File: config.mk
export PLATFORM = asap7
export DESIGN_NAME = req_arbiter3
export DESIGN_NICKNAME = d
export VERILOG_FILES = /design/src/rtl/req_arbiter3.sv
export SDC_FILE = /design/constraint.sdc
export NUM_CORES = 1
export LEC_CHECK = 0
export BUFFER_PORTS_ARGS = -buffer_cell BUFx2_ASAP7_75t_R
export CAP_MARGIN = 10
export CELL_PAD_IN_SITES_DETAIL_PLACEMENT = 1
export CELL_PAD_IN_SITES_GLOBAL_PLACEMENT = 1
export CORE_ASPECT_RATIO = 0.8
export CORE_MARGIN = 1.2
export CORE_UTILIZATION = 48
export CORNER = TC
export CTS_BUF_LIST = BUFx4_ASAP7_75t_R BUFx8_ASAP7_75t_R
export CTS_CLUSTER_DIAMETER = 5
export DETAILED_ROUTE_END_ITERATION = 6
export HOLD_SLACK_MARGIN = 8.0
export PLACE_DENSITY_LB_ADDON = 0.1
export SLEW_MARGIN = 20
export SYNTH_ARGS = -nofsm -noshare
export SYNTH_HDL_FRONTEND = slang
export SYNTH_SLANG_ARGS = --single-unit
export TNS_END_PERCENT = 50
File: constraint.sdc
# times in ps, capacitances in fF
create_clock -name clk_i -period 265 [get_ports clk_i]
set_input_delay 13.25 -clock clk_i [delete_from_list [all_inputs] [get_ports clk_i]]
set_output_delay 13.25 -clock clk_i [all_outputs]
set_load 2 [all_outputs]
File: src/rtl/req_arbiter3.sv
// Three-way fixed-priority request arbiter (a > b > c). Grants are not preemptive and are
// limited to HOLD_MAX cycles; a requester cut off by timeout is skipped once if others wait.
module req_arbiter3 #(
    parameter int unsigned HOLD_MAX = 15  // legal range 2..255
) (
    input  logic       clk_i,
    input  logic       rst_ni,
    input  logic       req_a_i,
    input  logic       req_b_i,
    input  logic       req_c_i,
    input  logic       done_i,
    output logic       gnt_a_o,
    output logic       gnt_b_o,
    output logic       gnt_c_o,
    output logic [1:0] grant_code_o,
    output logic       busy_o,
    output logic       timeout_o
);

    typedef enum logic [1:0] {
        StIdle,
        StGrant,
        StRelease
    } state_e;

    localparam logic [7:0] HoldLast = 8'(HOLD_MAX - 1);

    state_e     state_q, state_d;
    logic [2:0] gnt_q, gnt_d;    // one-hot {a, b, c}
    logic [2:0] mask_q, mask_d;  // requester excluded from the next contested arbitration
    logic [7:0] hold_cnt_q, hold_cnt_d;
    logic       timeout_q, timeout_d;

    logic [2:0] req;
    logic [2:0] req_unmasked;
    logic [2:0] req_eff;
    logic [2:0] winner;
    logic       grantee_req;

    assign req          = {req_a_i, req_b_i, req_c_i};
    assign req_unmasked = req & ~mask_q;
    // The mask only bites when someone else is asking; a lone masked requester still wins.
    assign req_eff      = (req_unmasked != 3'b000) ? req_unmasked : req;
    assign grantee_req  = |(req & gnt_q);

    always_comb begin
        winner = 3'b000;
        if (req_eff[2]) begin
            winner = 3'b100;
        end else if (req_eff[1]) begin
            winner = 3'b010;
        end else if (req_eff[0]) begin
            winner = 3'b001;
        end
    end

    always_comb begin
        state_d    = state_q;
        gnt_d      = gnt_q;
        mask_d     = mask_q;
        hold_cnt_d = hold_cnt_q;
        timeout_d  = 1'b0;
        unique case (state_q)
            StIdle: begin
                if (req != 3'b000) begin
                    state_d    = StGrant;
                    gnt_d      = winner;
                    mask_d     = 3'b000;
                    hold_cnt_d = 8'd0;
                end
            end
            StGrant: begin
                // A normal release takes precedence over a coincident timeout.
                if (done_i || !grantee_req) begin
                    state_d    = StRelease;
                    gnt_d      = 3'b000;
                    hold_cnt_d = 8'd0;
                end else if (hold_cnt_q == HoldLast) begin
                    state_d    = StRelease;
                    gnt_d      = 3'b000;
                    mask_d     = gnt_q;
                    hold_cnt_d = 8'd0;
                    timeout_d  = 1'b1;
                end else begin
                    hold_cnt_d = hold_cnt_q + 8'd1;
                end
            end
            StRelease: begin
                state_d = StIdle;
            end
            default: begin
                state_d    = StIdle;
                gnt_d      = 3'b000;
                hold_cnt_d = 8'd0;
            end
        endcase
    end

    always_ff @(posedge clk_i or negedge rst_ni) begin
        if (!rst_ni) begin
            state_q    <= StIdle;
            gnt_q      <= 3'b000;
            mask_q     <= 3'b000;
            hold_cnt_q <= 8'd0;
            timeout_q  <= 1'b0;
        end else begin
            state_q    <= state_d;
            gnt_q      <= gnt_d;
            mask_q     <= mask_d;
            hold_cnt_q <= hold_cnt_d;
            timeout_q  <= timeout_d;
        end
    end

    // Code is decoded from the grant flops so the two can never disagree.
    always_comb begin
        grant_code_o = 2'b00;
        unique case (gnt_q)
            3'b100:  grant_code_o = 2'b11;
            3'b010:  grant_code_o = 2'b10;
            3'b001:  grant_code_o = 2'b01;
            default: grant_code_o = 2'b00;
        endcase
    end

    assign gnt_a_o   = gnt_q[2];
    assign gnt_b_o   = gnt_q[1];
    assign gnt_c_o   = gnt_q[0];
    assign busy_o    = (state_q == StGrant);
    // Registered pulse, high during the release cycle that follows a forced end.
    assign timeout_o = timeout_q;

endmodule

# Word level (Yosys, flattened, before mapping)
# Cells that the tools add are included.
# word_totals
reg_bits	17
in_bits	6
word_cells	55
output_inout_bits	7
# classes
n_reduce_logical	11
bitwise_logic	4
muxes	24
eq_ne	10
n_addsub	1
# op_table
cell	n
$mux 3	8
$mux 8	3
$pmux 8 s3	1
$pmux 3 s3	1
$add 8x1->8 const B	1
$eq 8x4->1 const B	1
$mux 2	4
$and 3x3->3	2
$pmux 2 s3	1
$pmux 3 s2	1
$reduce_bool 3->1	2
$mux 1	4
$ne 2x2->1 const B	2
$pmux 2 s2	1
$reduce_and 2->1	2
$reduce_and 4->1	1
$eq 3x1->1 const B	1
$eq 3x2->1 const B	1
$eq 3x3->1 const B	1
$ne 3x1->1 const B	1
$not 3->3	1
$reduce_and 3->1	1
$reduce_or 3->1	1
$eq 2x1->1 const B	1
other kinds (7)	7

# Logic depth before layout (Yosys ltp)
# Gate-level depths: netlist of run 1.
# logic_depth
word_depth	9
mapped_depth	6
mapped_depth_nobuf	5

# Worst setup path after synthesis of run 1
# OpenSTA, ideal clock, no wires.
# synth_timing
kind	flip-flop to flip-flop
start	register hold_cnt_q[5]
end	register gnt_q[0]
path_stages_with_launch	6
setup_slack_ps	11.9
required_ps	243.2
arrival_time_ps	231.3
path_buffers	0
cell_sequence	DFFASRHQNx1 AND5x2 AND2x2 OR3x2 OAI21x1 AO32x2
# synth_via
elab_chain_cells	3
# synth_lines
item	line	source
start, declared	31	logic [7:0] hold_cnt_q, hold_cnt_d;
start signal, assigned	110	hold_cnt_q <= hold_cnt_d;
$eq 8x4->1	78	end else if (hold_cnt_q == HoldLast) begin
$ne 3x1->1 (no source line)	n/a	
$reduce_and 3->1 (no source line)	n/a	
end signal, assigned	108	gnt_q <= gnt_d;
end, declared	29	logic [2:0] gnt_q, gnt_d;
# No other way between the ends.
# A chain may end at the register's enable or synchronous reset.

# Worst setup path after layout of run 1
# layout_timing
start	register state_q[1]
end	register gnt_q[2]
# layout_via
elab_chain_cells	3
word_cells_on_any_way	8
# layout_lines
item	line	source
start, declared	28	state_e state_q, state_d;
start signal, assigned	101	state_q <= StIdle;
start signal, assigned	107	state_q <= state_d;
$eq 2x1->1, or another cell as far along	63	unique case (state_q)
$ne 3x1->1 (no source line), or another cell as far along	n/a	
$reduce_and 3->1 (no source line)	n/a	
# Several ways; a longest one is shown, not always the timed one.

==> results of run 1 <==
cell usage in the layout, fill, tap and decap left out, drive strengths merged:
cell       synthesis  layout
OAI21              8       8
AOI22              2       2
AND2               7       7
TIEHI              1      17
OR3               13      13
OA31               2       2
DFFASRHQN         17      17
AND5               1       1
AO32               2       2
BUF                3      29
AND3               5       5
OA222              1       1
OAI22              1       1
OR2                1       1
INV               13      13
AO21               1       1
NAND2              6       6
OA21               1       1
OA211              1       1
NOR3               3       3
XOR2               5       5
cell families after synthesis:
group / Yosys count / share of synthesized area (%)
and+or+nand+nor: 36 / 24.8
AOI/OAI and AO/OA: 19 / 17.6
xor gates and xnor gates: 5 / 5.54
buffers and inverters: 16 / 7.16
DFF: 17 / 44.6
other: 1 / 0.302
report_power, final:
group | switching, mW | internal, mW | total [mW]
Combinational | 0.0749 | 0.0650 | 0.140
Clock | 0.0231 | 0.0271 | 0.0502
Sequential | 0.0149 | 0.0712 | 0.0861
Total | 0.113 | 0.163 | 0.276
per-stage QoR:
stage	hold WS, ps	utilization (%)	worst slack (ps)	power, mW	cells
floorplan	-7.91	-	11.9	0.187	110
global placement	24.4	62.3	15.5	0.221	161
detailed placement	24.8	62.3	6.99	0.224	161
CTS	9.86	64.8	5.74	0.275	169
global route	10.0	65.1	-0.0328	0.289	170
finish	11.0	65.1	9.07	0.276	170
repair_timing:
action,in CTS,in global routing
hold buffers,4,0
setup buffers,0,1
hold endpoints to repair,18,0
setup endpoints to repair,0,2
critical path, delay by kind of cell (launching register included):
family	cells	cell delay, ps
and+or+nand+nor	2	80
buffers and inverters	1	25
DFF	1	69
AOI/OAI and AO/OA	2	67
how the worst max path moves through the flow:
stage	end	depth (start not counted)
floorplan	gnt_q[0]	5
global placement	gnt_q[0]	5
detailed placement	gnt_q[2]	5
CTS	gnt_q[2]	5
global route	gnt_q[2]	5
finish	gnt_q[2]	5
routing by layer:
layer	vias to the layer above	global-route usage, %
M7	-	0
M6	0	0
M5	0	1.88
M4	12	2.49
M3	47	12.9
M2	548	14.1
M1	387	-
final cells by class:
type,instances,area (µm²)
Timing Repair Buffer,25,1.95
Clock buffer,4,0.408
Inverter,13,0.598
Fill cell,220,9.68
Tap cell,34,0.991
Tie cell,17,0.744
Multi-Input combinational cell,60,6.94
Sequential cell,17,6.44
flip-flops by register name, summed over array words and instances, names as in the netlist:
register / count
hold_cnt_q: 8
gnt_q: 3
mask_q: 3
state_q: 2
timeout_o: 1
==> results.json, run 1 <==
{
  "run_status": "complete, no violations",
  "clk-insertion-delay-late_ps": 50,
  "first_pass_grt_wire_length_um": 478,
  "dieArea_um2": 62.4,
  "fin_worst_skew_ps": 2.30,
  "post_cts_resized": 0,
  "critPathCaptureType": "flop",
  "number_of_h_tree_branching_levels": 1,
  "async_reset_ff_share_pct": 100,
  "start_util_pct": 52.1,
  "timing_hold_violations_final": 0,
  "clock_tree.root_cell": "BUFx4_ASAP7_75t_R",
  "pin_count_of_the_biggest_net_entering_global_routing": 18,
  "post_drt_via_cell_ratio": 5.85,
  "maximum_net_fanout_on_the_critical_path": 10,
  "worstHoldPathType": "in2reg",
  "synthMostInstantiatedCell": "DFFASRHQNx1_ASAP7_75t_R",
  "synth.ff_latch_count": 17,
  "dieHeight_um": 7.31,
  "finalWorstPathRequiredPeriod_ps": 256,
  "timing_worst_setup_path_type": "reg2reg",
  "slew-limit-headroom_pct": 77.0,
  "place.gp.congestion": 0.501,
  "synthFlopType": "DFFASRHQNx1_ASAP7_75t_R",
  "worst_hold_path.num_cells": 3,
  "setup_viol": 0,
  "critPathRequiredTime_ps": 300,
  "wl_m3_um": 143,
  "netlist_top_cells_count": "DFFASRHQNx1_ASAP7_75t_R, OR3x1_ASAP7_75t_R, INVx1_ASAP7_75t_R",
  "rr_worst_depth": 5,
  "placement_rows": 17,
  "ratio_of_cells_with_drive_above_1_in_the_final_layout_pct": 39.0,
  "postPlaceCellArea_um2": 17.3,
  "die_width_um": 8.54,
  "synth_largest_area_cell": "DFFASRHQNx1_ASAP7_75t_R",
  "final-max-slew-violation-count": 0,
  "core-area_um2": 27.8,
  "detail_route.wirelength.m2_um": 117,
  "tritoncts_num_sinks": 17,
  "cp_cell_sequence": "INVx1 > OR3x1 > OR3x2 > OAI21x1 > AO32x2",
  "cp_data_arrival_time_ps": 291,
  "r2r_end": "gnt_q[2]",
  "postLayoutCellArea_um2": 18.1,
  "area_delta_synth_final_pct": 25.0,
  "dp_hpwl_um": 229,
  "r2r_start": "state_q[1]",
  "route.detailed.wl_per_inst_um": 1.71,
  "critPathSlowestCell": "DFFASRHQNx1_ASAP7_75t_R",
  "cts_tree": "done",
  "post_synth_inst_count": 94,
  "vias": 994,
  "ioPinCount": 13,
  "fmax_ghz": 3.91,
  "final_nets": 143,
  "clkTransAtPathRegs_ps": 19,
  "part_of_the_yosys_area_used_for_sequential_elements_pct": 44.6,
  "routed_wl_um": 290,
  "max_slew.worst_pin.slew_ps": 73.6,
  "post_synth_main_area_contributors": "DFFASRHQNx1_ASAP7_75t_R, OR3x1_ASAP7_75t_R, OAI21x1_ASAP7_75t_R, XOR2x2_ASAP7_75t_R, AND2x2_ASAP7_75t_R",
  "numPortBuffers": 12,
  "dr_pass1_iterations": 2,
  "post-synth-top-area-fraction_pct": 44.6,
  "hold-path-endpoint": "gnt_q[0]",
  "globalRouteTotalUtil_pct": 6.44,
  "total_leakage_power_nw": 12.9,
  "timing.critical_path.slowest_cell_delay_ps": 69,
  "setup_total_negative_slack_ps": 0,
  "p_per_area_nw_per_um2": 15300,
  "post-route-period-util_pct": 96.6,
  "tritoncts.num_buffers": 3,
  "clock_path_buffers": 2,
  "synth.lib_cells_used.distinct": 23,
  "grt_pass1_vias": 1005,
  "rrSetupSlack_ps": 9,
  "cell_area_synth_um2": 14.5,
  "drc_errors": 0,
  "worst_hold_startpoint": "req_b_i",
  "detail-route-antenna-nets": 0,
  "drtIter0Drc": 20,
  "routed-wl-m4_um": 20,
  "worstSetupStartpointType": "flop",
  "post_synth.cell_area_avg_um2": 0.154,
  "irDropWorstVdd_v": 0.00357,
  "grt-ovfl-total": 0,
  "highest_layer_used_for_signal_routing": "M5",
  "yosysWarningCount": 1,
  "cp-startpoint": "state_q[1]",
  "maxCapViolations": 0,
  "num_antenna_cells": 0
}
Power figures use the tool's default switching activity.
==> run 2, diff against run 1 <==
- RECOVER_POWER: not set -> 100
==> run 2 against run 1 <==
Compared with the run above:
- clock skew about the same
- largest power group unchanged
- core utilization decreased by 0.21 points
- combinational power about the same
- clock power about the same
==> results.json, run 2 (same netlist as run 1, synthesis figures left out) <==
{
  "area_delta_synth_final_pct": 24.6,
  "finalWorstPathRequiredPeriod_ps": 256,
  "drc_errors": 0,
  "post_drt_via_cell_ratio": 5.87,
  "critPathRequiredTime_ps": 300,
  "worst_hold_path.num_cells": 3,
  "worstHoldPathType": "in2reg",
  "timing_worst_setup_path_type": "reg2reg",
  "final-max-slew-violation-count": 0,
  "grt_setup_unrepaired": "no",
  "cts_tree": "done",
  "final_cell_mix": "BUFx2_ASAP7_75t_R, DFFASRHQNx1_ASAP7_75t_R, TIEHIx1_ASAP7_75t_R",
  "maximum_net_fanout_on_the_critical_path": 10,
  "final_nets": 143,
  "total_leakage_power_nw": 12.7,
  "tritoncts.num_buffers": 3,
  "regMostFlops": "hold_cnt_q",
  "start_util_pct": 52.1,
  "rr_worst_depth": 5,
  "num_antenna_cells": 0,
  "ioPinCount": 13,
  "core-area_um2": 27.8,
  "clock_tree.root_cell": "BUFx4_ASAP7_75t_R",
  "clk-insertion-delay-late_ps": 50,
  "timing_hold_violations_final": 0,
  "dieHeight_um": 7.31,
  "slew-limit-headroom_pct": 77.0,
  "fin_worst_skew_ps": 2.30,
  "drtIter0Drc": 13,
  "layout_setup_ws_ps": 9.38,
  "post_cts_resized": 0,
  "final-instance-count-excl-fill": 170,
  "p_per_area_nw_per_um2": 15200,
  "tritoncts_num_sinks": 17,
  "placement_rows": 17,
  "pin_count_of_the_biggest_net_entering_global_routing": 18,
  "r2r_end": "gnt_q[2]",
  "post-route-period-util_pct": 96.5,
  "worstSetupStartpointType": "flop",
  "dieArea_um2": 62.4,
  "critPathSlowestCell": "DFFASRHQNx1_ASAP7_75t_R",
  "route.detailed.wl_per_inst_um": 1.71,
  "post-layout-total-power_mw": 0.274,
  "first_pass_grt_wire_length_um": 478,
  "worst_hold_startpoint": "req_b_i",
  "cp_data_arrival_time_ps": 291,
  "dpl.cell_count": 161,
  "globalRouteTotalUtil_pct": 6.44,
  "r2r_start": "state_q[1]",
  "die_width_um": 8.54,
  "max_slew.worst_pin.slew_ps": 73.6,
  "cp_cell_sequence": "INVx1 > OR3x1 > OR3x2 > OAI21x1 > AO32x2",
  "fmax_ghz": 3.91,
  "detailedPlace.worstSlack_ps": 6.99,
  "run_status": "complete, no violations",
  "setup_viol": 0,
  "vias": 998,
  "place.gp.congestion": 0.501,
  "grt-ovfl-total": 0,
  "detail-route-antenna-nets": 0,
  "numPortBuffers": 12,
  "hold-path-endpoint": "gnt_q[0]",
  "dp_hpwl_um": 229,
  "irDropWorstVdd_v": 0.00355,
  "final_util_pct": 64.9,
  "routed_wl_um": 290,
  "number_of_h_tree_branching_levels": 1,
  "clock_path_buffers": 2,
  "maxCapViolations": 0,
  "largest_registers_ranked_by_flip_flop_count": "hold_cnt_q (8), gnt_q (3), mask_q (3)",
  "dr_pass1_iterations": 2,
  "rrSetupSlack_ps": 9,
  "clkTransAtPathRegs_ps": 19,
  "timing.critical_path.slowest_cell_delay_ps": 69,
  "critPathCaptureType": "flop",
  "largest_register_ffs": 8,
  "mostFrequentLayoutCell": "BUFx2_ASAP7_75t_R",
  "ratio_of_cells_with_drive_above_1_in_the_final_layout_pct": 39.0,
  "setup_total_negative_slack_ps": 0,
  "grt_pass1_vias": 1005
}
run 2: changes by cell type in the layout (fill, tap and decap cells not counted):
cell / change
BUFx2_ASAP7_75t_R: +4
BUFx3_ASAP7_75t_R: -4
run 2: cell type report:
| type | count | area (µm²) |
|---|---|---|
| multi-input cells | 60 | 6.94 |
| tie cells | 17 | 0.744 |
| flip-flops and latches | 17 | 6.44 |
| well taps | 34 | 0.991 |
| inverters | 13 | 0.598 |
| fillers | 222 | 9.74 |
| clock buffers | 4 | 0.408 |
| repair buffers | 25 | 1.90 |
run 2: worst max-delay path: cells and delay by family (launching register included):
kind,cells,cell delay [ps]
buffers and inverters,1,25
and+or+nand+nor,2,79
AOI/OAI and AO/OA,2,66
DFF,1,69
run 2: layer usage:
layer / global-route usage (%) / wire length, µm
M2: 14.1 / 117
M6: 0 / 0
M3: 12.9 / 142
M4: 2.49 / 20
M5: 1.88 / 8
M7: 0 / 0
run 2: worst max-delay path by stage:
stage | cells after the start | slack (ps) | endpoint | startpoint
3_5_place_dp | 5 | 7 | gnt_q[2] | state_q[1]
6_report | 5 | 9 | gnt_q[2] | state_q[1]
3_3_place_gp | 5 | 16 | gnt_q[0] | state_q[1]
2_1_floorplan | 5 | 12 | gnt_q[0] | hold_cnt_q[5]
4_1_cts | 5 | 6 | gnt_q[2] | state_q[1]
5_1_grt | 5 | 0.4 | gnt_q[2] | state_q[1]
run 2: power breakdown:
part	switching (mW)	internal, mW	leakage, nW
Sequential	0.0147	0.0712	2.49
Clock	0.0231	0.0271	0.477
Combinational	0.0749	0.0631	9.69
run 2: per-stage QoR:
step,hold slack (ps),cell area (µm²)
2_1_floorplan,-7.91,15.2
3_3_place_gp,24.4,17.3
3_5_place_dp,24.8,17.3
4_1_cts,9.86,18.0
5_1_grt,10.0,18.0
6_report,11.0,18.0
run 2: what timing repair did:
item                                   4_1_cts  5_1_grt
hold buffers                                 4        0
endpoints found under the hold margin       18        0
setup buffers                                0        1
setup endpoints to repair                    0        2
==> run 3, diff against run 2 <==
- CORE_UTILIZATION: 48 -> 45
- SKIP_LAST_GASP: not set -> 1
- clock period: 265 -> 320 ps (I/O delays scaled with it)
==> run 3 against run 2 <==
Compared with the run above:
- die area rose by 4.6%
- cell count fell by 4.1%
- combinational power fell by 27%
- clock power fell by 19%
- largest power group unchanged
==> results.json, run 3 (same netlist as run 1, synthesis figures left out) <==
{
  "grt_setup_unrepaired": "no",
  "worstSetupStartpointType": "flop",
  "r2r_end": "gnt_q[0]",
  "cp-startpoint": "hold_cnt_q[5]",
  "cts_tree": "done",
  "worst_hold_path.num_cells": 4,
  "post_drt_via_cell_ratio": 5.89,
  "r2r_start": "hold_cnt_q[5]",
  "ioPinCount": 13,
  "first_pass_grt_wire_length_um": 446,
  "dr_pass1_iterations": 2,
  "clkTransAtPathRegs_ps": 19,
  "critPathCaptureType": "flop",
  "regMostFlops": "hold_cnt_q",
  "setup_viol": 0,
  "finalWorstPathRequiredPeriod_ps": 274,
  "worst_hold_startpoint": "done_i",
  "final_nets": 134,
  "tritoncts_num_sinks": 17,
  "timing_hold_violations_final": 0,
  "final_cell_mix": "DFFASRHQNx1_ASAP7_75t_R, TIEHIx1_ASAP7_75t_R, BUFx2_ASAP7_75t_R",
  "number_of_h_tree_branching_levels": 1,
  "routed_wl_um": 260,
  "drtIter0Drc": 26,
  "grt_pass1_vias": 931,
  "dieArea_um2": 65.3,
  "fmax_ghz": 3.65,
  "num_antenna_cells": 0,
  "total_leakage_power_nw": 11.2,
  "worstHoldPathType": "in2reg",
  "p_per_area_nw_per_um2": 12600,
  "critPathRequiredTime_ps": 353,
  "hold-path-endpoint": "timeout_o",
  "setup_total_negative_slack_ps": 0,
  "clock_tree.root_cell": "BUFx4_ASAP7_75t_R",
  "dieHeight_um": 7.47,
  "postPlaceCellArea_um2": 16.7,
  "maxCapViolations": 0,
  "fin_worst_skew_ps": 2.24,
  "die_width_um": 8.74,
  "clock_path_buffers": 2,
  "place.gp.congestion": 0.482,
  "irDropWorstVdd_v": 0.00313,
  "postLayoutCellArea_um2": 17.3,
  "cp_data_arrival_time_ps": 307,
  "run_status": "complete, no violations",
  "post-route-period-util_pct": 85.7,
  "rr_worst_depth": 5,
  "largest_registers_ranked_by_flip_flop_count": "hold_cnt_q (8), gnt_q (3), mask_q (3)",
  "max_slew.worst_pin.slew_ps": 74.3,
  "area_delta_synth_final_pct": 19.8,
  "final-max-slew-violation-count": 0,
  "route.detailed.wl_per_inst_um": 1.60,
  "pin_count_of_the_biggest_net_entering_global_routing": 18,
  "slew-limit-headroom_pct": 76.8,
  "placement_rows": 18,
  "tritoncts.num_buffers": 3,
  "rrSetupSlack_ps": 46,
  "timing_worst_setup_path_type": "reg2reg",
  "grt-ovfl-total": 0,
  "clk-insertion-delay-late_ps": 50,
  "numPortBuffers": 12,
  "maximum_net_fanout_on_the_critical_path": 10,
  "detail-route-antenna-nets": 0,
  "largest_register_ffs": 8,
  "core-area_um2": 30.4,
  "ratio_of_cells_with_drive_above_1_in_the_final_layout_pct": 33.1,
  "number_of_buffers_inserted_by_post_cts_setup_repair": 0,
  "globalRouteTotalUtil_pct": 5.31,
  "drc_errors": 0,
  "start_util_pct": 47.5,
  "dp_hpwl_um": 206,
  "vias": 960
}
## run 3: cell types whose count changed in the layout (fill, tap and decap cells not counted)
cell,previous run,this run
BUFx2_ASAP7_75t_R,20,16
INVx2_ASAP7_75t_R,2,1
OR3x2_ASAP7_75t_R,1,0
INVx1_ASAP7_75t_R,11,12
OR3x1_ASAP7_75t_R,12,13
BUFx3_ASAP7_75t_R,5,0
## run 3: area by class of cell
type                    instances  area (µm²)
tie cells                      17       0.744
inverters                      13       0.583
well taps                      36        1.05
repair buffers                 16        1.17
clock buffers                   4       0.408
fillers                       220        13.1
flip-flops and latches         17        6.44
multi-input cells              60        6.93
## run 3: power breakdown
part / switching [mW] / internal [mW] / leakage (nW)
combinational: 0.0551 / 0.0463 / 8.22
sequential: 0.0164 / 0.0590 / 2.49
clock: 0.0183 / 0.0224 / 0.477
## run 3: worst max-delay path: stages (launching register included)
cell and delay, ps:
DFFASRHQNx1_ASAP7_75t_R 76, AND5x2_ASAP7_75t_R 42, AND2x2_ASAP7_75t_R 19, OR3x1_ASAP7_75t_R 42, OAI21x1_ASAP7_75t_R 30, AO32x2_ASAP7_75t_R 45
## run 3: what timing repair did
item                                   in CTS  in global routing
resized for setup                           0                  0
hold buffers                                4                  0
endpoints found under the hold margin      18                  0
## run 3: worst max-delay path by stage
stage,end,slack (ps),cells past startpoint
final,gnt_q[0],46,5
after CTS,gnt_q[0],52,5
after detailed placement,gnt_q[0],53,5
after global routing,gnt_q[0],38,5
after floorplan,gnt_q[0],67,5
after global placement,gnt_q[0],57,5
## run 3: metal layers
metal	track usage, %	up-vias	wire length (µm)
M4	2.56	7	19
M6	0	0	0
M1	-	369	-
M2	12.0	541	107
M5	1.23	0	6
M7	0	-	0
M3	10.1	43	126
## run 3: stage by stage
stage	setup WS [ps]	power [mW]	hold slack (ps)	std cells	utilization, %
final	45.8	0.218	12.6	163	56.9
after global placement	57.2	0.177	27.0	155	54.7
after CTS	51.9	0.220	12.8	163	57.0
after detailed placement	52.6	0.179	27.6	155	54.7
after floorplan	66.9	0.155	-5.16	110	-
after global routing	38.1	0.228	15.3	163	56.9
